--- src/rtl/timer_pkg.sv ---
`default_nettype none
// ============================================================================
// Module  : timer_pkg
// Brief   : Shared FSM encoding, run-state codes and colour constants for the
//           timer digit sequencer.
// Revision: 1.0 - initial release
// ============================================================================
package timer_pkg;

  localparam logic [2:0] S_IDLE     = 3'd0;
  localparam logic [2:0] S_LATCH    = 3'd1;
  localparam logic [2:0] S_DIV_MIN  = 3'd2;
  localparam logic [2:0] S_DIV_TENS = 3'd3;
  localparam logic [2:0] S_ISSUE    = 3'd4;
  localparam logic [2:0] S_DONE     = 3'd5;

  localparam logic [1:0] RUN_COUNTING = 2'b00;
  localparam logic [1:0] RUN_STOPPED  = 2'b01;
  localparam logic [1:0] RUN_BLANK    = 2'b10;
  localparam logic [1:0] RUN_FINISHED = 2'b11;

  localparam logic [11:0] GREEN   = 12'h0F0;
  localparam logic [11:0] RED     = 12'hF00;
  localparam logic [11:0] BLACK   = 12'h000;
  localparam logic [11:0] CYAN    = 12'h0FF;
  localparam logic [11:0] MAGENTA = 12'hF0F;
  localparam logic [11:0] YELLOW  = 12'hFF0;

  // 99:59 is the largest displayable time
  localparam int TIME_LIMIT   = 6000;
  localparam int TIME_SAT     = 5999;
  localparam int SECS_PER_MIN = 60;

  typedef logic [1:0] digit_idx_t;

  function automatic logic [11:0] next_cycle_colour(input logic [11:0] cur);
    logic [11:0] nxt;
    case (cur)
      CYAN:    nxt = MAGENTA;
      MAGENTA: nxt = YELLOW;
      default: nxt = CYAN;
    endcase
    return nxt;
  endfunction

  function automatic logic [11:0] state_colour(input logic [1:0] run_code,
                                               input logic [11:0] cycle_rgb);
    logic [11:0] col;
    case (run_code)
      RUN_COUNTING: col = GREEN;
      RUN_STOPPED:  col = RED;
      RUN_BLANK:    col = BLACK;
      default:      col = cycle_rgb;
    endcase
    return col;
  endfunction

endpackage
`default_nettype wire

--- src/rtl/sub_divider.sv ---
`default_nettype none
// ============================================================================
// Module  : sub_divider
// Brief   : Sequential divider by a constant using one subtraction per cycle.
// Revision: 1.0 - initial release
// ============================================================================
module sub_divider #(
  parameter int WIDTH   = 8,
  parameter int DIVISOR = 10
) (
  input  logic             clk,
  input  logic             rst_n,
  input  logic             start,
  input  logic [WIDTH-1:0] dividend,
  output logic [WIDTH-1:0] quotient,
  output logic [WIDTH-1:0] remainder,
  output logic             busy,
  output logic             done
);

  localparam logic [WIDTH-1:0] c_divisor = WIDTH'(DIVISOR);

  logic             r_run;
  logic [WIDTH-1:0] r_quo;
  logic [WIDTH-1:0] r_rem;
  logic             w_below;

  assign w_below = r_rem < c_divisor;

  // done is a single-cycle pulse: the run flag drops on the following edge
  always_ff @(posedge clk or negedge rst_n) begin
    if (!rst_n) begin
      r_run <= 1'b0;
      r_quo <= '0;
      r_rem <= '0;
    end else if (start) begin
      r_run <= 1'b1;
      r_quo <= '0;
      r_rem <= dividend;
    end else if (r_run) begin
      if (w_below) begin
        r_run <= 1'b0;
      end else begin
        r_rem <= r_rem - c_divisor;
        r_quo <= r_quo + WIDTH'(1);
      end
    end
  end

  assign quotient  = r_quo;
  assign remainder = r_rem;
  assign busy      = r_run;
  assign done      = r_run & w_below;

endmodule
`default_nettype wire

--- src/rtl/timer_digit_sequencer.sv ---
`default_nettype none
// ============================================================================
// Module  : timer_digit_sequencer
// Brief   : Converts elapsed seconds to MM:SS and issues four coloured digits
//           to a drawer over a valid/ready handshake once per frame tick.
// Revision: 1.0 - initial release
// ============================================================================
module timer_digit_sequencer #(
  parameter int TIME_W       = 16,
  parameter int COORD_W      = 9,
  parameter int RGB_W        = 12,
  parameter int X_ORIGIN     = 120,
  parameter int DIGIT_PITCH  = 100,
  parameter int Y_ORIGIN     = 160,
  parameter int BLINK_FRAMES = 30
) (
  input  logic               clk,
  input  logic               rst_n,
  input  logic               frame_tick,
  input  logic [TIME_W-1:0]  time_s,
  input  logic [1:0]         run_state,
  output logic [3:0]         num,
  output logic [COORD_W-1:0] x0,
  output logic [COORD_W-1:0] y0,
  output logic [RGB_W-1:0]   rgb_draw,
  output logic               num_valid,
  input  logic               num_ready,
  output logic               busy,
  output logic               frame_done,
  output logic               overflow
);

  import timer_pkg::*;

  localparam int c_sec_w  = 13;
  localparam int c_min_w  = 7;
  localparam int c_tsec_w = 6;
  localparam int c_cnt_w  = $clog2(BLINK_FRAMES + 1);

  logic [2:0]         r_state;
  digit_idx_t         r_k;
  logic               r_pending;
  logic               r_overflow;
  logic [11:0]        r_rgb;
  logic [11:0]        r_cycle_rgb;
  logic [c_cnt_w-1:0] r_frame_cnt;

  logic               w_sat;
  logic [c_sec_w-1:0] w_time_sat;
  logic               w_issue;
  logic [3:0]         w_digit;

  logic                w_start_min;
  logic                w_start_tens;
  logic [c_sec_w-1:0]  w_min_quo;
  logic [c_sec_w-1:0]  w_min_rem;
  logic                w_min_busy;
  logic                w_min_done;
  logic [c_min_w-1:0]  w_tm_quo;
  logic [c_min_w-1:0]  w_tm_rem;
  logic                w_tm_busy;
  logic                w_tm_done;
  logic [c_tsec_w-1:0] w_ts_quo;
  logic [c_tsec_w-1:0] w_ts_rem;
  logic                w_ts_busy;
  logic                w_ts_done;
  logic                w_tens_done;
  logic                w_unused;

  always_comb begin
    w_sat      = 32'(time_s) >= TIME_LIMIT;
    w_time_sat = w_sat ? c_sec_w'(TIME_SAT) : c_sec_w'(time_s);
  end

  assign w_start_min  = (r_state == S_LATCH);
  assign w_start_tens = (r_state == S_DIV_MIN) && w_min_done;
  assign w_tens_done  = (!w_tm_busy || w_tm_done) && (!w_ts_busy || w_ts_done);

  sub_divider #(
    .WIDTH   (c_sec_w),
    .DIVISOR (SECS_PER_MIN)
  ) u_div_min (
    .clk       (clk),
    .rst_n     (rst_n),
    .start     (w_start_min),
    .dividend  (w_time_sat),
    .quotient  (w_min_quo),
    .remainder (w_min_rem),
    .busy      (w_min_busy),
    .done      (w_min_done)
  );

  sub_divider #(
    .WIDTH   (c_min_w),
    .DIVISOR (10)
  ) u_div_mins_tens (
    .clk       (clk),
    .rst_n     (rst_n),
    .start     (w_start_tens),
    .dividend  (c_min_w'(w_min_quo)),
    .quotient  (w_tm_quo),
    .remainder (w_tm_rem),
    .busy      (w_tm_busy),
    .done      (w_tm_done)
  );

  sub_divider #(
    .WIDTH   (c_tsec_w),
    .DIVISOR (10)
  ) u_div_secs_tens (
    .clk       (clk),
    .rst_n     (rst_n),
    .start     (w_start_tens),
    .dividend  (c_tsec_w'(w_min_rem)),
    .quotient  (w_ts_quo),
    .remainder (w_ts_rem),
    .busy      (w_ts_busy),
    .done      (w_ts_done)
  );

  // Quotient/remainder widths exceed the value ranges reached after saturation
  assign w_unused = ^{w_min_quo[c_sec_w-1:c_min_w], w_min_rem[c_sec_w-1:c_tsec_w],
                      w_tm_quo[c_min_w-1:4], w_tm_rem[c_min_w-1:4],
                      w_ts_quo[c_tsec_w-1:4], w_ts_rem[c_tsec_w-1:4], w_min_busy};

  always_ff @(posedge clk or negedge rst_n) begin
    if (!rst_n) begin
      r_state    <= S_IDLE;
      r_k        <= '0;
      r_overflow <= 1'b0;
      r_rgb      <= BLACK;
    end else begin
      case (r_state)
        S_IDLE: begin
          if (frame_tick || r_pending) r_state <= S_LATCH;
        end
        S_LATCH: begin
          r_overflow <= w_sat;
          r_rgb      <= state_colour(run_state, r_cycle_rgb);
          r_k        <= '0;
          r_state    <= S_DIV_MIN;
        end
        S_DIV_MIN: begin
          if (w_min_done) r_state <= S_DIV_TENS;
        end
        S_DIV_TENS: begin
          if (w_tens_done) r_state <= S_ISSUE;
        end
        S_ISSUE: begin
          if (num_ready) begin
            if (r_k == 2'd3) r_state <= S_DONE;
            else             r_k     <= r_k + 2'd1;
          end
        end
        S_DONE: begin
          r_state <= S_IDLE;
        end
        default: begin
          r_state <= S_IDLE;
        end
      endcase
    end
  end

  // A tick arriving in LATCH is a fresh request and wins over the clear
  always_ff @(posedge clk or negedge rst_n) begin
    if (!rst_n) begin
      r_pending <= 1'b0;
    end else if (frame_tick && (r_state != S_IDLE)) begin
      r_pending <= 1'b1;
    end else if (r_state == S_LATCH) begin
      r_pending <= 1'b0;
    end
  end

  // Colour steps on the first tick after BLINK_FRAMES ticks of the current one
  always_ff @(posedge clk or negedge rst_n) begin
    if (!rst_n) begin
      r_cycle_rgb <= CYAN;
      r_frame_cnt <= '0;
    end else if (run_state != RUN_FINISHED) begin
      r_cycle_rgb <= CYAN;
      r_frame_cnt <= '0;
    end else if (frame_tick) begin
      if (r_frame_cnt == c_cnt_w'(BLINK_FRAMES)) begin
        r_cycle_rgb <= next_cycle_colour(r_cycle_rgb);
        r_frame_cnt <= c_cnt_w'(1);
      end else begin
        r_frame_cnt <= r_frame_cnt + c_cnt_w'(1);
      end
    end
  end

  always_comb begin
    case (r_k)
      2'd0:    w_digit = w_tm_quo[3:0];
      2'd1:    w_digit = w_tm_rem[3:0];
      2'd2:    w_digit = w_ts_quo[3:0];
      default: w_digit = w_ts_rem[3:0];
    endcase
  end

  assign w_issue    = (r_state == S_ISSUE);
  assign num_valid  = w_issue;
  assign num        = w_issue ? w_digit : 4'd0;
  assign x0         = w_issue ? COORD_W'(X_ORIGIN + DIGIT_PITCH * int'(r_k)) : '0;
  assign y0         = w_issue ? COORD_W'(Y_ORIGIN) : '0;
  assign rgb_draw   = w_issue ? RGB_W'(r_rgb) : '0;
  assign busy       = (r_state != S_IDLE);
  assign frame_done = (r_state == S_DONE);
  assign overflow   = r_overflow;

endmodule
`default_nettype wire

--- config.mk ---
export PLATFORM = asap7
export DESIGN_NAME = timer_digit_sequencer
export DESIGN_NICKNAME = d
export VERILOG_FILES = /design/src/rtl/timer_pkg.sv /design/src/rtl/sub_divider.sv /design/src/rtl/timer_digit_sequencer.sv
export SDC_FILE = /design/constraint.sdc
export NUM_CORES = 1
export LEC_CHECK = 0
export ABC_AREA = 1
export BUFFER_PORTS_ARGS = -buffer_cell BUFx3_ASAP7_75t_R
export CAP_MARGIN = 20
export CORE_UTILIZATION = 60
export CORNER = BC
export DETAILED_ROUTE_END_ITERATION = 16
export GPL_TIMING_DRIVEN = 0
export PLACE_DENSITY_LB_ADDON = 0.25
export SLEW_MARGIN = 40
export SYNTH_ARGS = -nofsm -noshare
export SYNTH_HDL_FRONTEND = slang
export SYNTH_HIERARCHICAL = 1
export SYNTH_MINIMUM_KEEP_SIZE = 0
export SYNTH_SLANG_ARGS = --single-unit
--- constraint.sdc ---
# times in ps, capacitances in fF
create_clock -name clk -period 317 [get_ports clk]
set_clock_uncertainty 15 [all_clocks]
set_input_delay 0 -clock clk [delete_from_list [all_inputs] [get_ports clk]]
set_output_delay 0 -clock clk [all_outputs]
set_load 2 [all_outputs]
Word level (Yosys, flattened, before mapping)
Index checks and enable logic that the tools add are counted.
{"block": "op_classes", "mux": 52, "n_lt_le_gt_ge": 4, "n_bitwise": 3, "mul": 1, "eq_ne": 23, "add_sub_neg": 9, "n_reduce_logical": 25}
{"operator": "13-bit 2-to-1 mux", "count": 7}
{"operator": "12-bit 2-to-1 mux", "count": 4}
{"operator": "7-bit 2-to-1 mux", "count": 6}
{"operator": "6-bit 2-to-1 mux", "count": 6}
{"operator": "12-bit one-hot mux with 3 select lines", "count": 1}
{"operator": "12-bit one-hot mux with 2 select lines", "count": 1}
{"operator": "16-bit by 13-bit greater-or-equal comparator with 1-bit output (second input constant)", "count": 1}
{"operator": "3-bit 2-to-1 mux", "count": 5}
{"operator": "5-bit 2-to-1 mux", "count": 3}
{"operator": "3-bit one-hot mux with 5 select lines", "count": 1}
{"operator": "2-bit inequality test (second input constant)", "count": 7}
{"operator": "2-bit nonzero test", "count": 7}
{"operator": "13-bit by 1-bit adder with 13-bit output (second input constant)", "count": 1}
{"operator": "13-bit by 6-bit < comparator with 1-bit output (second input constant)", "count": 1}
{"operator": "13-bit by 6-bit subtractor with 13-bit output (second input constant)", "count": 1}
{"operator": "12-bit equality test (second input constant)", "count": 1}
{"operator": "12-bit by 8-bit equality test with 1-bit output (second input constant)", "count": 1}
{"operator": "4-bit one-hot mux with 3 select lines", "count": 1}
{"operator": "1-bit 2-to-1 mux", "count": 11}
{"operator": "7-bit by 9-bit adder with 9-bit output (first input constant)", "count": 1}
{"operator": "9-bit 2-to-1 mux", "count": 1}
{"operator": "8-bit 2-to-1 mux", "count": 1}
{"operator": "2-bit AND reduction", "count": 4}
{"operator": "7-bit by 1-bit adder with 7-bit output (second input constant)", "count": 1}
{"operator": "other kinds (27)", "count": 43}
{"block": "totals", "output_inout_bits": 38, "input_bits": 22, "register_bits": 91, "word_cells": 133}

Longest topological paths before layout
{"block": "logic_depth", "depth_word": 6, "depth_mapped": 11, "depth_no_buf": 11}

Hierarchy
Netlist, hierarchy kept.
{"mod": "sub_divider at u_div_min", "seq_area_each_um2": 10.235, "area_each_um2": 25.690, "cells_each": 198, "instances": 1}
{"mod": "timer_digit_sequencer", "seq_area_each_um2": 6.823, "area_each_um2": 24.596, "cells_each": 228, "instances": 1}
{"mod": "sub_divider at u_div_mins_tens", "seq_area_each_um2": 5.686, "area_each_um2": 14.478, "cells_each": 109, "instances": 1}
{"mod": "sub_divider at u_div_secs_tens", "seq_area_each_um2": 4.928, "area_each_um2": 12.495, "cells_each": 91, "instances": 1}

Least setup slack after synthesis
No wires, ideal clock.
{"block": "synth_path", "kind": "register -> register", "startpoint": "reg u_div_min.r_rem[2], in the netlist u_div_min/remainder[2]", "endpoint": "reg u_div_secs_tens.r_quo[4], in the netlist u_div_secs_tens/quotient[4]", "required_time_ps": 295.3, "path_buffers": 1, "path_stages_with_launch": 10, "arrival_ps": 259.5, "path_slack_ps": 35.7, "synth_period_minus_slack_ps": 281.3, "setup_ps": 6.7, "path_cell_list": "DFFASRHQNx1 > NOR2x2 > NAND2x1 > AND5x1 > AND2x2 > AND2x2 > BUFx2 > AOI21x1 > NAND2x1 > OAI21x1"}
{"block": "synth_between", "elab_chain_cells": 5, "word_cells_on_any_way": 7, "classes_between": "1 x order compare; 1 x eq/ne; 1 x mux; 1 x bitwise; 3 x reduce/logical"}
{"element": "from (decl)", "line": "sub_divider.sv:25", "text": "logic [WIDTH-1:0] r_rem;"}
{"element": "from (signal assigned)", "line": "sub_divider.sv:39", "text": "r_rem <= dividend;"}
{"element": "from (signal assigned)", "line": "sub_divider.sv:44", "text": "r_rem <= r_rem - c_divisor;"}
{"element": "13-bit by 6-bit < comparator with 1-bit output (*)", "line": "sub_divider.sv:28", "text": "assign w_below = r_rem < c_divisor;"}
{"element": "1-bit AND (*)", "line": "sub_divider.sv:53", "text": "assign done = r_run & w_below;"}
{"element": "via w_min_done", "line": "timer_digit_sequencer.sv:58", "text": "logic w_min_done;"}
{"element": "1-bit logical AND (*)", "line": "timer_digit_sequencer.sv:76", "text": "assign w_start_tens = (r_state == S_DIV_MIN) && w_min_done;"}
{"element": "via w_start_tens", "line": "timer_digit_sequencer.sv:54", "text": "logic w_start_tens;"}
{"element": "2-bit inequality test (no source line) or 2-bit nonzero test (tied branches)"}
{"element": "2-bit AND reduction (no source line)"}
{"element": "to (signal assigned)", "line": "sub_divider.sv:45", "text": "r_quo <= r_quo + WIDTH'(1);"}
{"element": "to (decl)", "line": "sub_divider.sv:24", "text": "logic [WIDTH-1:0] r_quo;"}
The timed path passes the listed nets; every way through them passes the cells marked *.
A chain may end at the register's enable or synchronous reset.

Worst setup path after layout
{"block": "layout_path", "startpoint": "reg u_div_min.r_rem[2], in the netlist u_div_min/remainder[2]", "endpoint": "reg u_div_mins_tens.r_rem[5], in the netlist u_div_mins_tens/remainder[5]"}
{"block": "layout_between", "elab_chain_cells": 5, "word_cells_on_any_way": 7, "classes_between": "1 x order compare; 1 x eq/ne; 1 x mux; 1 x bitwise; 3 x reduce/logical"}
{"element": "13-bit by 6-bit < comparator with 1-bit output (*)", "line": "sub_divider.sv:28"}
{"element": "1-bit AND (*)", "line": "sub_divider.sv:53"}
{"element": "via w_min_done", "line": "timer_digit_sequencer.sv:58"}
{"element": "1-bit logical AND (*)", "line": "timer_digit_sequencer.sv:76"}
{"element": "via w_start_tens", "line": "timer_digit_sequencer.sv:54"}
{"element": "2-bit by 1-bit inequality test with 1-bit output (no source line) or 2-bit nonzero test (tied branches)"}
{"element": "2-bit AND reduction (no source line)"}
{"element": "to (signal assigned)", "line": "sub_divider.sv:39"}
{"element": "to (signal assigned)", "line": "sub_divider.sv:44"}
{"element": "to (decl)", "line": "sub_divider.sv:25"}
Marks and branches as above.

==> flow_metrics.tcl <==
set metrics [dict create \
    timing.final.hold_violations 6 \
    rsz0062_at_grt "false" \
    drtPass1Iterations 4 \
    die_area_um2 156 \
    cts_resized 0 \
    slowest_stage "DFFASRHQNx1" \
    internal_power_mw 0.827 \
    m3WireLength_um 653 \
    slew_viol_final 0 \
    critPathMaxStageDelay_ps 62 \
    drt-m2-wl_um 414 \
    worst_slew_pin_slew_ps 182 \
    overflow 0 \
    cp_top_family "simple AND/OR/NAND/NOR gates" \
    avgSynthCellArea_um2 0.122 \
    layout_min_cycle_time_ps 301 \
    dp_hpwl_um 883 \
    end_kind "register" \
    viasPerCell 6.08 \
    layout_setup_ws_ps 16.0 \
    gp_congestion 0.570 \
    power_mw 1.50 \
    vias 4921 \
    criticalPathCategory "register to register" \
    p_leak_nw 45.0 \
    start_util_pct 61.9 \
    worstReg2RegStart "u_div_min/remainder[2]" \
    synthToLayoutAreaGrowth_pct 23.0 \
    cts_tree "done" \
    clk_latency_ps 44 \
    clock-sinks 62 \
    ioPinCount 60 \
    combPwrFrac_pct 58.5 \
    cp.required_ps 334 \
    fin_setup_tns_ps 0 \
    dieHeight_um 12.5 \
    placed_area_um2 75.6 \
    nFillCells 529 \
    start_kind "register" \
    swShare_pct 44.7 \
    ir_worst_vdd_uv 5980 \
    track_usage_pct 9.91 \
    numCtsBuffers 9 \
    drv_cap 0 \
    post-place-ws_ps 20.4 \
    violations "negative hold slack" \
    antenna_cells 0 \
    dr_wl_m4_um 96 \
    multi_input_area_um2 34.7 \
    clockPowerShare_pct 11.7 \
    die_w_um 12.5 \
    wl_per_cell_um 1.49 \
    critPathMaxFanout 9 \
    ys.warnings.count 35 \
    finalNonFillerCells 810 \
    grt_pass1_vias 4753 \
    routed_wl_mm 1.20 \
    layout.area.seq_um2 23.5 \
    rr_endpoint "u_div_mins_tens/remainder[5]" \
    drive_gt1_share_pct 32.2 \
    min_path_type "input pin to async pin" \
    top_layer "M5" \
    placed_cells 734 \
    pwr_density_cell_nw_per_um2 18400 \
    period_share_pct 94.9 \
    grt_max_degree 63 \
    r2r_cells 10 \
    path_cells "NOR2x2 > NAND2x1 > AND5x1 > AND2x2 > AND2x2 > BUFx2 > NOR2x1 > NAND2x1 > OAI21x1 > NOR2x1" \
    drt-initial-drc-count 94 \
    seqPwrFrac_pct 29.8 \
    ant_nets 0 \
    synth_area_um2 66.1 \
    clk_path_buf_depth 2 \
    clk_pin_slew_ps 22 \
    core_area_um2 107 \
    worst-path-buf-inv 1 \
    hold_ws_ps -3.88 \
    netlist_instances 542 \
    grt_pass1_wl_mm 2.02 \
    worstPathArrival_ps 318 \
    post-route-cell-area_um2 81.4 \
    cts_max_level 3 \
    switchingPower_mw 0.670 \
    r2r_slack_ps 16 \
    io_buffer_count 50 \
    relSlewSlack_pct 43.2 \
    route.detailed.drc 0 \
    status "finished with violations" \
    setup_viol 0 \
    rows 38 \
    fmax_mhz 3320 \
    final_nets 753 \
    clock-root-buffer "BUFx2" \
]
placed cells by master, fill, tap and decap left out, drive strengths merged, types with 2 or more instances in the layout:
cell type and n:
BUF 162, INV 106, NAND2 79, DFFASRHQN 62
TIEHI 62, NOR2 51, OAI21 36, AO21 33
AND2 28, AOI21 27, OA21 14, AND3 14
XOR2 9, TIELO 9, OAI22 8, NOR3 7
NAND3 7, OR2 4, AND4 3, OR4 3
AOI211 3, AOI22 3, AO22 2
routing by layer:
metal | vias to the layer above | global-route usage, %
M3 | 261 | 22.1
M7 | - | 0
M5 | 0 | 2.87
M4 | 53 | 2.43
M1 | 1972 | -
M2 | 2635 | 20.6
M6 | 0 | 0
final cells by class:
| cell class | count | area share [%] |
|---|---|---|
| Buffer | 37 | 3.65 |
| Clock buffer | 13 | 1.42 |
| Clock inverter | 1 | 0.0896 |
| Inverter | 105 | 5.88 |
| Multi-Input combinational cell | 333 | 42.6 |
| Sequential cell | 62 | 28.9 |
| Tap cell | 76 | 2.72 |
| Tie cell | 71 | 3.82 |
| Timing Repair Buffer | 112 | 10.9 |
stage by stage:
stage	hold slack [ps]	utilization, %
floorplan	-40.8	-
global placement	4.44	70.7
detailed placement	4.57	70.7
CTS	1.12	75.9
global route	0.296	76.1
finish	-3.88	76.1
how the worst max path moves through the flow:
stage                                 from                      endpoint  slack [ps]  cells after the start
floorplan           u_div_min/remainder[2]  u_div_mins_tens/remainder[5]          42                     10
global placement    u_div_min/remainder[2]  u_div_mins_tens/remainder[5]          22                     10
detailed placement  u_div_min/remainder[2]  u_div_mins_tens/remainder[5]          20                     10
CTS                 u_div_min/remainder[2]  u_div_mins_tens/remainder[5]          16                     10
global route        u_div_min/remainder[2]  u_div_mins_tens/remainder[5]           7                     10
finish              u_div_min/remainder[2]  u_div_mins_tens/remainder[5]          16                     10
power by group through the flow:
stage | sequential (mW) | combinational (mW) | clock, mW
2_1_floorplan | 0.443 | 0.725 | 0
3_3_place_gp | 0.451 | 0.824 | 0
3_5_place_dp | 0.452 | 0.836 | 0
4_1_cts | 0.445 | 0.871 | 0.177
5_1_grt | 0.451 | 0.913 | 0.185
6_report | 0.445 | 0.876 | 0.176
registers in the layout, indices dropped and copies added (netlist names):
signal / cells
u_div_secs_tens/quotient: 4
u_div_min/remainder: 13
u_div_secs_tens/busy: 1
r_state: 3
r_rgb: 3
r_pending: 1
u_div_mins_tens/quotient: 4
r_k: 2
u_div_secs_tens/remainder: 6
r_cycle_rgb: 3
u_div_min/quotient: 7
u_div_mins_tens/remainder: 7
u_div_mins_tens/busy: 1
overflow: 1
r_frame_cnt: 5
u_div_min/busy: 1
worst register-to-register path, stage delays in order, from the launching register on:
cell and delay (ps):
DFFASRHQNx1 62, NOR2x2 21, NAND2x1 33, AND5x1 38, AND2x2 19, AND2x2 27
BUFx2 31, NOR2x1 17, NAND2x1 11, OAI21x1 9, NOR2x1 8
repair_timing:
item	CTS	global route
setup endpoints to repair	0	0
setup buffers	0	0
endpoints found under the hold margin	93	61
hold buffers	59	3
No activity file was read; power rests on OpenSTA's default activity.
